--- config.mk ---
export PLATFORM = asap7
export DESIGN_NAME = gray_pad
export DESIGN_NICKNAME = d
export VERILOG_FILES = /design/src/rtl/img_pkg.sv /design/src/rtl/rgb_luma.sv /design/src/rtl/gray_pad.sv
export SDC_FILE = /design/constraint.sdc
export NUM_CORES = 1
export LEC_CHECK = 0
export ABC_AREA = 1
export BUFFER_PORTS_ARGS = -buffer_cell BUFx2_ASAP7_75t_R
export CAP_MARGIN = 20
export CELL_PAD_IN_SITES_DETAIL_PLACEMENT = 0
export CELL_PAD_IN_SITES_GLOBAL_PLACEMENT = 2
export CORE_MARGIN = 0.5
export CORE_UTILIZATION = 33
export CORNER = WC
export DETAILED_ROUTE_END_ITERATION = 12
export HOLD_SLACK_MARGIN = 2.0
export PLACE_DENSITY_LB_ADDON = 0.1
export SKIP_LAST_GASP = 1
export SYNTH_ARGS = -nofsm -noshare
export SYNTH_HDL_FRONTEND = slang
export SYNTH_HIERARCHICAL = 1
export SYNTH_MINIMUM_KEEP_SIZE = 0
export SYNTH_SLANG_ARGS = --single-unit
--- constraint.sdc ---
# times in ps, capacitances in fF
create_clock -name clk -period 4080 [get_ports clk]
set_clock_uncertainty 15 [all_clocks]
set_input_delay 612 -clock clk [delete_from_list [all_inputs] [get_ports clk]]
set_output_delay 612 -clock clk [all_outputs]
set_load 5 [all_outputs]
--- src/rtl/img_pkg.sv ---
// Shared image-pipeline constants: raster geometry, Sobel row pitch, luma weights
// and the gray_pad state encoding.
package img_pkg;

  localparam int unsigned IMG_W = 480;
  localparam int unsigned IMG_H = 480;
  localparam int unsigned PAD_W = IMG_W + 2;

  localparam int unsigned LUMA_R = 77;
  localparam int unsigned LUMA_G = 150;
  localparam int unsigned LUMA_B = 29;

  typedef enum logic [2:0] {
    IDLE,
    TOP,
    LEFT,
    ACTIVE,
    RIGHT,
    BOTTOM
  } gp_state_e;

endpackage

--- src/rtl/rgb_luma.sv ---
// Combinational RGB888 -> 8-bit luma, Y = (77R + 150G + 29B) >> 8, truncated.
module rgb_luma
  import img_pkg::*;
(
  input  logic [23:0] rgb,
  output logic [7:0]  y
);

  logic [15:0] acc;

  // Weights sum to 256, so the 16-bit sum tops out at 65280 and cannot wrap.
  always_comb begin
    acc = 16'(LUMA_R) * 16'(rgb[23:16])
        + 16'(LUMA_G) * 16'(rgb[15:8])
        + 16'(LUMA_B) * 16'(rgb[7:0]);
    y   = 8'(acc >> 8);
  end

endmodule

--- src/rtl/gray_pad.sv ---
// Converts an RGB raster to luma and wraps it in a one-pixel zero border,
// producing a PAD_W-pitch grayscale stream for the Sobel stage.
module gray_pad #(
  parameter int unsigned IMG_W = img_pkg::IMG_W,
  parameter int unsigned IMG_H = img_pkg::IMG_H
) (
  input  logic        clk,
  input  logic        rst,
  input  logic        start,
  input  logic [23:0] in_rgb,
  input  logic        in_valid,
  output logic        in_ready,
  output logic [7:0]  out_data,
  output logic        out_valid,
  output logic        out_sol,
  output logic        out_sof,
  output logic        busy,
  output logic        done
);

  import img_pkg::*;

  localparam int unsigned COL_W = $clog2(IMG_W + 2);
  localparam int unsigned ROW_W = $clog2(IMG_H + 2);

  gp_state_e        state, state_nx;
  logic [COL_W-1:0] col, col_nx;
  logic [ROW_W-1:0] row, row_nx;
  logic             emit;
  logic             last;
  logic [7:0]       pix;
  logic [7:0]       luma;

  rgb_luma u_luma (
    .rgb (in_rgb),
    .y   (luma)
  );

  assign in_ready = (state == ACTIVE);
  assign busy     = (state != IDLE);

  // Next state, raster position and the pixel to emit this cycle.
  always_comb begin
    state_nx = state;
    col_nx   = col;
    row_nx   = row;
    emit     = 1'b0;
    last     = 1'b0;
    pix      = 8'd0;
    case (state)
      IDLE: begin
        // A start coinciding with the done pulse belongs to the finished frame.
        if (start && !done) begin
          state_nx = TOP;
          col_nx   = '0;
          row_nx   = '0;
        end
      end
      TOP: begin
        emit = 1'b1;
        if (col == COL_W'(IMG_W + 1)) begin
          state_nx = LEFT;
          col_nx   = '0;
          row_nx   = ROW_W'(1);
        end else begin
          col_nx = col + COL_W'(1);
        end
      end
      LEFT: begin
        emit     = 1'b1;
        col_nx   = COL_W'(1);
        state_nx = ACTIVE;
      end
      ACTIVE: begin
        if (in_valid) begin
          emit   = 1'b1;
          pix    = luma;
          col_nx = col + COL_W'(1);
          if (col == COL_W'(IMG_W)) state_nx = RIGHT;
        end
      end
      RIGHT: begin
        emit     = 1'b1;
        col_nx   = '0;
        row_nx   = row + ROW_W'(1);
        state_nx = (row < ROW_W'(IMG_H)) ? LEFT : BOTTOM;
      end
      BOTTOM: begin
        emit = 1'b1;
        if (col == COL_W'(IMG_W + 1)) begin
          state_nx = IDLE;
          col_nx   = '0;
          last     = 1'b1;
        end else begin
          col_nx = col + COL_W'(1);
        end
      end
      default: state_nx = IDLE;
    endcase
  end

  // State, counters and registered output stage.
  always_ff @(posedge clk) begin
    if (rst) begin
      state     <= IDLE;
      col       <= '0;
      row       <= '0;
      out_data  <= 8'd0;
      out_valid <= 1'b0;
      out_sol   <= 1'b0;
      out_sof   <= 1'b0;
      done      <= 1'b0;
    end else begin
      state     <= state_nx;
      col       <= col_nx;
      row       <= row_nx;
      out_data  <= pix;
      out_valid <= emit;
      out_sol   <= emit && (col == '0);
      out_sof   <= emit && (col == '0) && (row == '0);
      done      <= last;
    end
  end

endmodule

==> flow_summary.yaml, run 1 <==
yosys:
  synth_common_cells: "INVx1, NAND2x1, FAx1"
  synth.distinct_cells: 42
  synth_top_area_share_pct: 14.62
  synth_cells: 645
  synthFlopType: "DFFHQNx1"
  synth_area_per_cell_um2: 0.1169
  ys_ff_latch: 33
  yosysTopAreaCell: "FAx1"
  yosysSeqAreaShare_pct: 12.77
  synthTopCellsByArea: "FAx1, DFFHQNx1, XOR2x2"
  ys_warn_count: 33
  syn_nets: 727
  yosysMostFrequentCell: "INVx1"
  synth_area_um2: 75.38
  async_flop_share_pct: 0
worst_setup_path:
  cp-start-kind: "primary input"
  arrival_ps: 1908
  worst-setup-path-type: "primary input to flip-flop"
  critPathCaptureType: "flip-flop"
  path_max_fanout: 6
  required_ps: 4126
  crit_slowest_cell: "FAx1"
  worst_path_most_repeated_cell: "FAx1"
  path_cells: "BUFx2, INVx1, FAx1, NAND2x1, FAx1, XOR2x2, NOR3x2, NOR2x1, FAx1, XOR2x2, FAx1, INVx1, FAx1, INVx1, FAx1, OR2x2, AND2x2, INVx1, OA211x2, AO21x1, NOR2x1, AO21x1, XOR2x2, AND2x2"
  cpPeakStageDelay_ps: 148
cts:
  cts_buffers: 5
  holdBufCountCts: 0
  cts_sinks: 33
  cts_tree: "done"
  cts_resized: 0
  clk_latency_ps: 80
  path_clk_slew_ps: 32
  h-tree-depth: 2
  clockBufferDepth: 2
  clock-root-buffer: "BUFx4"
  cts_setup_buffers: 0
routing:
  finalWirelength_um: 1264
  drt_iter0_markers: 93
  antenna_left: 0
  wl_per_cell_um: 1.614
  firstDrtPassIters: 3
  via_per_inst: 5.848
  drc: 0
  via_count: 4579
hold_path:
  hold_path_class: "flip-flop to flip-flop"
timing:
  setup-tns-final_ps: 0
  report.final.slew_viol_count: 0
  period_needed_ps: 1862
  timing_hold_violations_final: 0
  finalSetupViolCount: 0
  final.period_utilization_pct: 45.64
  fmax_ghz: 0.5371
  rsz0062_at_grt: "false"
  tightest_slew_ps: 183.7
  maxSlewHeadroom_pct: 42.60
  hold_ws_ps: 84.88
global_route:
  grt_pass1_vias: 4827
  grt_pass1_wl_um: 2228
  grt_overflow: 0
  gr-usage-all-layers_pct: 6.399
  grt_max_degree: 18
layout:
  fill_cells: 1179
  multi_input_area_um2: 57.15
  seq_area_um2: 9.623
  nets: 754
  area_delta_synth_final_pct: 6.034
  design_area_um2: 79.93
  fin_util_pct: 35.73
  n_antenna_cell: 0
  drive_above_1_share_pct: 29.42
placement:
  io_buffers: 41
  hpwl_um: 1167
  placed_area_um2: 78.98
  globalplace.congestion: 0.5277
power_and_ir_drop:
  p_per_area_nw_per_um2: 1469
  power_mw: 0.1174
  p_leak_nw: 801.8
  vdd_drop_max_uv: 574.1
floorplan:
  die_area_um2: 259.6
  ioPinCount: 42
  row_count: 55
  fp.dieH_um: 16.11
  core_area_um2: 223.7
  start_util_pct: 33.69
  die_w_um: 16.11
run:
  drv_cap: 0
status:
  outcome: "complete, no violations"
[flip-flops by register name (all words and copies together) (netlist names)]
signal     count
col            9
row            9
out_data       8
state          3
done           1
out_sof        1
out_sol        1
out_valid      1
[power breakdown]
group / internal [mW] / switching, mW / leakage (nW)
clock: 0.00322 / 0.00262 / 16.3
combinational: 0.0470 / 0.0523 / 701
sequential: 0.00958 / 0.00183 / 85.0
[final timing paths]
path	slack [ps]	depth (start not counted)	to	start
worst min-delay path	85	1	row[0]	row[0]
worst min register to register	85	1	row[0]	row[0]
worst max-delay path	2218	24	out_data[5]	in_rgb[13]
worst max register to register	3619	6	row[3]	state[2]
[cells by family after synthesis]
group,after synthesis,synth area share (%)
and+or+nand+nor,218,29.23
adders and majority gates,55,14.80
xor gates and xnor gates,63,13.48
buffers and inverters,152,11.41
DFF,33,12.77
AOI/OAI and AO/OA,124,18.32
[layer usage]
layer,global-route usage (%),wire [um],up-vias
M1,-,-,1907
M2,14.50,514,2545
M3,14.23,692,111
M4,0.9314,41,16
M5,1.073,16,0
M6,0,0,0
M7,0,0,-
[layout make-up]
| type | count | area share [%] |
|---|---|---|
| Inverter | 131 | 7.516 |
| Timing Repair Buffer | 41 | 3.740 |
| Clock buffer | 8 | 1.186 |
| Multi-Input combinational cell | 460 | 71.51 |
| Tap cell | 110 | 4.013 |
| Sequential cell | 33 | 12.04 |
[metrics by stage]
stage | instances | setup WS [ps]
2_1_floorplan | 645 | 2218
3_3_place_gp | 775 | 2127
3_5_place_dp | 775 | 2107
4_1_cts | 783 | 2200
5_1_grt | 783 | 2141
6_report | 783 | 2218
[critical path: cells and delay by family]
family / cells / cell delay, ps
AO/OA/AOI/OAI: 3 / 111
XOR/XNOR: 3 / 195
adder cells (fa/ha/maj): 6 / 575
buffers and inverters: 5 / 164
AND/OR/NAND/NOR: 7 / 248
[cells in the final DEF, fill, tap and decap left out, types with 33 or more instances in the layout]
cell type / synthesis / routed
INVx1: 121 / 121
NAND2x1: 58 / 58
FAx1: 54 / 54
NOR2x1: 53 / 53
AOI21x1: 49 / 49
XOR2x2: 48 / 48
AND2x2: 41 / 41
BUFx2: 8 / 41
OAI21x1: 36 / 36
DFFHQNx1: 33 / 33
No activity file was read; power rests on OpenSTA's default activity.
==> run 2: changes to the inputs <==
--- a/config.mk
+++ b/config.mk
@@ -5,7 +5,7 @@
 export SDC_FILE = /design/constraint.sdc
 export NUM_CORES = 1
 export LEC_CHECK = 0
-export ABC_AREA = 1
+export ABC_AREA = 0
 export BUFFER_PORTS_ARGS = -buffer_cell BUFx2_ASAP7_75t_R
 export CAP_MARGIN = 20
 export CELL_PAD_IN_SITES_DETAIL_PLACEMENT = 0
==> constraint.sdc (replaced) <==
# times in ps, capacitances in fF
create_clock -name clk -period 1775 [get_ports clk]
set_clock_uncertainty 15 [all_clocks]
set_input_delay 266.25 -clock clk [delete_from_list [all_inputs] [get_ports clk]]
set_output_delay 266.25 -clock clk [all_outputs]
set_load 5 [all_outputs]
==> flow_summary.yaml, run 2 <==
layout:
  mostFrequentLayoutCells: "INVx1, FAx1, BUFx2, AND2x2"
  fin_util_pct: 36.10
  n_antenna_cell: 0
  drive_above_1_share_pct: 40.53
  largestRegisters: "col (9), row (9), out_data (8)"
  nets: 651
  final_cells: 674
  layout_commonest_cell: "INVx1"
  area_delta_synth_final_pct: 7.670
floorplan:
  row_count: 52
  start_util_pct: 33.52
  core_area_um2: 197.9
  fp.dieH_um: 15.18
  die_w_um: 15.18
  ioPinCount: 42
  die_area_um2: 230.4
cts:
  cts_sinks: 33
  cts_resized: 0
  holdBufCountCts: 0
  clk_latency_ps: 80
  cts_tree: "done"
  h-tree-depth: 2
  cts_buffers: 5
  clockBufferDepth: 2
  cts_setup_buffers: 0
  path_clk_slew_ps: 33
  clock-root-buffer: "BUFx4"
global_route:
  grt_overflow: 0
  grt_pass1_vias: 4184
  gr-usage-all-layers_pct: 6.624
  grt_max_degree: 15
  grt_pass1_wl_um: 2001
timing:
  finalSetupViolCount: 0
  setup-tns-final_ps: 0
  final.period_utilization_pct: 95.37
  tightest_slew_ps: 244.7
  period_needed_ps: 1693
  fin_ws_ps: 82.15
  report.final.slew_viol_count: 0
  fmax_ghz: 0.5907
  hold_ws_ps: 89.20
  timing_hold_violations_final: 0
  rsz0062_at_grt: "false"
  maxSlewHeadroom_pct: 23.52
yosys:
  synthXorXnorAreaFrac_pct: 18.51
  yosysMostFrequentCell: "INVx1"
  yosysTopAreaCell: "FAx1"
  ys_ff_latch: 33
  synth_area_per_cell_um2: 0.1229
  synthTopCellsByArea: "FAx1, DFFHQNx1, XOR2x2"
  synth_area_um2: 66.34
  synthAdderAreaFrac_pct: 19.38
  synth_common_cells: "INVx1, FAx1, AND2x2"
  syn_nets: 622
  yosysSeqAreaShare_pct: 14.51
  synth-simple-area-share_pct: 20.55
  synth_comb_area_leader: "simple AND/OR/NAND/NOR gates"
  synth_cells: 540
  synth.distinct_cells: 39
  synthFlopType: "DFFHQNx1"
  synth_top_area_share_pct: 16.62
  ys_warn_count: 33
  synth-compound-area-share_pct: 17.98
  async_flop_share_pct: 0
placement:
  dp.cells: 666
  globalplace.congestion: 0.5440
  io_buffers: 41
  place_ws_ps: -10.26
  hpwl_um: 1028
worst_setup_path:
  cpPeakStageDelay_ps: 180
  worst_path_most_repeated_cell: "FAx1"
  crit_family: "adder cells"
  crit_slowest_cell: "FAx1"
  cp.buffers_inverters: 5
  path_max_fanout: 11
  critPathCaptureType: "flip-flop"
  cp-start-kind: "primary input"
  worst-setup-path-type: "primary input to flip-flop"
  required_ps: 1819
  arrival_ps: 1737
power_and_ir_drop:
  vdd_drop_max_uv: 1528
  p_leak_nw: 723.3
  p_per_area_nw_per_um2: 3779
routing:
  firstDrtPassIters: 3
  finalWirelength_um: 1197
  via_count: 4324
  via_per_inst: 6.415
  wl_per_cell_um: 1.776
  drc: 0
  antenna_left: 0
  drt_iter0_markers: 123
hold_path:
  hold_path_class: "flip-flop to flip-flop"
run:
  drv_cap: 0
status:
  outcome: "complete, no violations"
-- run 2: cell types whose count changed after synthesis, sizes merged, moves of 13 or more --
cell / previous run / this run
AO21: 23 / 37
XOR2: 52 / 37
INV: 131 / 83
XNOR2: 11 / 39
NAND3: 14 / 1
NAND2: 68 / 25
AOI21: 49 / 8
OAI21: 36 / 10
MAJ: 1 / 14
NOR2: 60 / 14
-- run 2: worst paths after layout --
check             startpoint           to  slack (ps)  depth (start not counted)
setup / recovery   in_rgb[8]  out_data[7]          82                         25
hold / removal        row[4]       row[4]          89                          2
setup reg to reg    state[1]       col[7]        1267                          5
hold reg to reg       row[4]       row[4]          89                          2
-- run 2: power breakdown --
group	internal, mW	total, mW	switching (mW)
logic	0.125	0.231	0.105
clock network	0.00741	0.0133	0.00593
registers	0.0218	0.0254	0.00360
total	0.154	0.270	0.115
-- run 2: cell families after synthesis --
group           after synthesis
compound gates              105
xor+xnor                     76
fa+ha+maj                    68
buf+inv                     109
flops                        33
simple gates                149
-- run 2: final cells by class --
| cell class | count | area (um^2) |
|---|---|---|
| Clock buffer | 8 | 0.9477 |
| Fill cell | 1012 | 126.5 |
| Inverter | 83 | 3.630 |
| Multi-Input combinational cell | 398 | 50.69 |
| Sequential cell | 33 | 9.623 |
| Tap cell | 104 | 3.033 |
| Timing Repair Buffer | 48 | 3.499 |
-- run 2: through the flow --
step	area (um^2)	power (mW)
2_1_floorplan	66.34	0.2408
3_3_place_gp	70.48	0.2593
3_5_place_dp	70.48	0.2602
4_1_cts	71.43	0.2734
5_1_grt	71.43	0.2846
6_report	71.43	0.2699
-- run 2: worst reg2reg max path, delay by kind of cell, from the launching register on --
kind | cells | stage delay (ps)
compound gates | 1 | 96
xor+xnor | 1 | 53
buf+inv | 1 | 65
flops | 1 | 139
simple gates | 2 | 127
-- run 2: metal layers --
metal	share of wire (%)	up-vias	routed length (um)	global-route usage, %
M3	53	154	640	14.36
M4	4.2	17	50	0.7946
M6	0	0	0	0
M5	1.3	0	16	1.111
M7	0	-	0	0
M1	-	1696	-	-
M2	41	2457	490	15.50
==> run 3: changes to the inputs <==
--- a/config.mk
+++ b/config.mk
@@ -8,7 +8,7 @@
 export ABC_AREA = 0
 export BUFFER_PORTS_ARGS = -buffer_cell BUFx2_ASAP7_75t_R
 export CAP_MARGIN = 20
-export CELL_PAD_IN_SITES_DETAIL_PLACEMENT = 0
+export CELL_PAD_IN_SITES_DETAIL_PLACEMENT = 2
 export CELL_PAD_IN_SITES_GLOBAL_PLACEMENT = 2
 export CORE_MARGIN = 0.5
 export CORE_UTILIZATION = 33
==> flow_summary.yaml, run 3 (same netlist as run 2, synthesis figures left out) <==
routing:
  finalWirelength_um: 1302
  m3_length_um: 726
  drt_iter0_markers: 106
  via_per_inst: 6.367
  firstDrtPassIters: 4
  via_count: 4285
  antenna_left: 0
  routed-wl-m4_um: 29
  wl_m2_um: 530
  wl_per_cell_um: 1.935
  drc: 0
hold_path:
  hold_path_class: "flip-flop to flip-flop"
  hold_start: "row[4]"
global_route:
  grt_max_degree: 15
  grt_pass1_wl_um: 2171
  gr-usage-all-layers_pct: 7.201
  grt_pass1_vias: 4639
  grt_overflow: 0
floorplan:
  die_w_um: 15.18
  fp.dieH_um: 15.18
  core_area_um2: 197.9
  ioPinCount: 42
  row_count: 52
  die_area_um2: 230.4
  start_util_pct: 33.52
timing:
  setup-tns-final_ps: 0
  fmax_ghz: 0.5890
  fin_ws_ps: 77.18
  tightest_slew_ps: 248.1
  maxSlewHeadroom_pct: 22.47
  final.period_utilization_pct: 95.65
  hold_ws_ps: 89.28
  report.final.slew_viol_count: 0
  timing_hold_violations_final: 0
  rsz0062_at_grt: "false"
  period_needed_ps: 1698
  finalSetupViolCount: 0
layout:
  mostFrequentLayoutCells: "INVx1, FAx1, BUFx2, AND2x2"
  area_delta_synth_final_pct: 7.297
  design_area_um2: 71.18
  drive_above_1_share_pct: 40.42
  largestRegisters: "col (9), row (9), out_data (8)"
  fin_util_pct: 35.97
  nets: 651
  n_antenna_cell: 0
  layout_commonest_cell: "INVx1"
  final_cells: 673
worst_setup_path:
  r2r-start: "state[1]"
  worst-setup-path-type: "primary input to flip-flop"
  arrival_ps: 1742
  crit_path_start: "in_rgb[13]"
  critPathCaptureType: "flip-flop"
  cp.buffers_inverters: 5
  crit_slowest_cell: "FAx1"
  path_max_fanout: 6
  crit_family: "adder cells"
  cpPeakStageDelay_ps: 184
  worst_path_most_repeated_cell: "FAx1"
  cp-start-kind: "primary input"
  required_ps: 1820
cts:
  cts_buffers: 5
  path_clk_slew_ps: 31
  cts_resized: 0
  clockBufferDepth: 2
  cts_tree: "done"
  cts_sinks: 33
  clock-root-buffer: "BUFx4"
  holdBufCountCts: 0
  clk_latency_ps: 79
  cts_setup_buffers: 0
  h-tree-depth: 2
placement:
  place_ws_ps: -31.40
  hpwl_um: 1133
  io_buffers: 41
  placed_area_um2: 70.48
  globalplace.congestion: 0.5440
  dp.cells: 666
power_and_ir_drop:
  swShare_pct: 43.00
  seqPwrFrac_pct: 9.5
  p_per_area_nw_per_um2: 3767
  p_comb_share_pct: 86.5
  power.switching_mw: 0.1153
  p_leak_nw: 718.2
  p_int_mw: 0.1521
  power_mw: 0.2681
  power_frac_clock_pct: 4.0
  vdd_drop_max_uv: 1262
status:
  outcome: "complete, no violations"
run:
  drv_cap: 0
==> run 3: cell types whose count changed in the layout (fill, tap and decap cells not counted), sizes merged <==
cell | previous run | this run
BUF | 56 | 55
==> run 3: area by class of cell <==
| type | instances | area [um^2] |
|---|---|---|
| tap | 104 | 3.033 |
| clock buffer | 7 | 0.6998 |
| timing repair buffer | 48 | 3.499 |
| inverter | 83 | 3.630 |
| multi-input combinational | 398 | 50.69 |
| sequential | 33 | 9.623 |
| fill | 1216 | 126.7 |
==> run 3: routing by layer <==
| layer | part of all wire (%) | track usage, % | up-vias |
|---|---|---|---|
| M1 | - | - | 1690 |
| M2 | 41 | 15.50 | 2490 |
| M3 | 56 | 16.75 | 88 |
| M4 | 2.2 | 0.7946 | 17 |
| M5 | 1.2 | 1.273 | 0 |
| M6 | 0 | 0 | 0 |
| M7 | 0 | 0 | - |
==> run 3: final timing paths <==
check,end,slack [ps],depth (start not counted)
worst min register to register,row[4],89,2
worst min-delay path,row[4],89,2
worst max-delay path,out_data[7],77,25
worst max register to register,col[7],1266,5
==> run 3: power groups by stage <==
stage	logic, mW	clock network (mW)	registers (mW)
floorplan	0.217	0	0.0234
global placement	0.233	0	0.0262
detailed placement	0.235	0	0.0262
CTS	0.236	0.0111	0.0255
global route	0.246	0.0117	0.0257
finish	0.232	0.0108	0.0255
==> run 3: worst min-delay path, stage by stage, from the launching register on <==
cell      delay (ps)
DFFHQNx1          87
OAI21x1           16
AND3x1            24
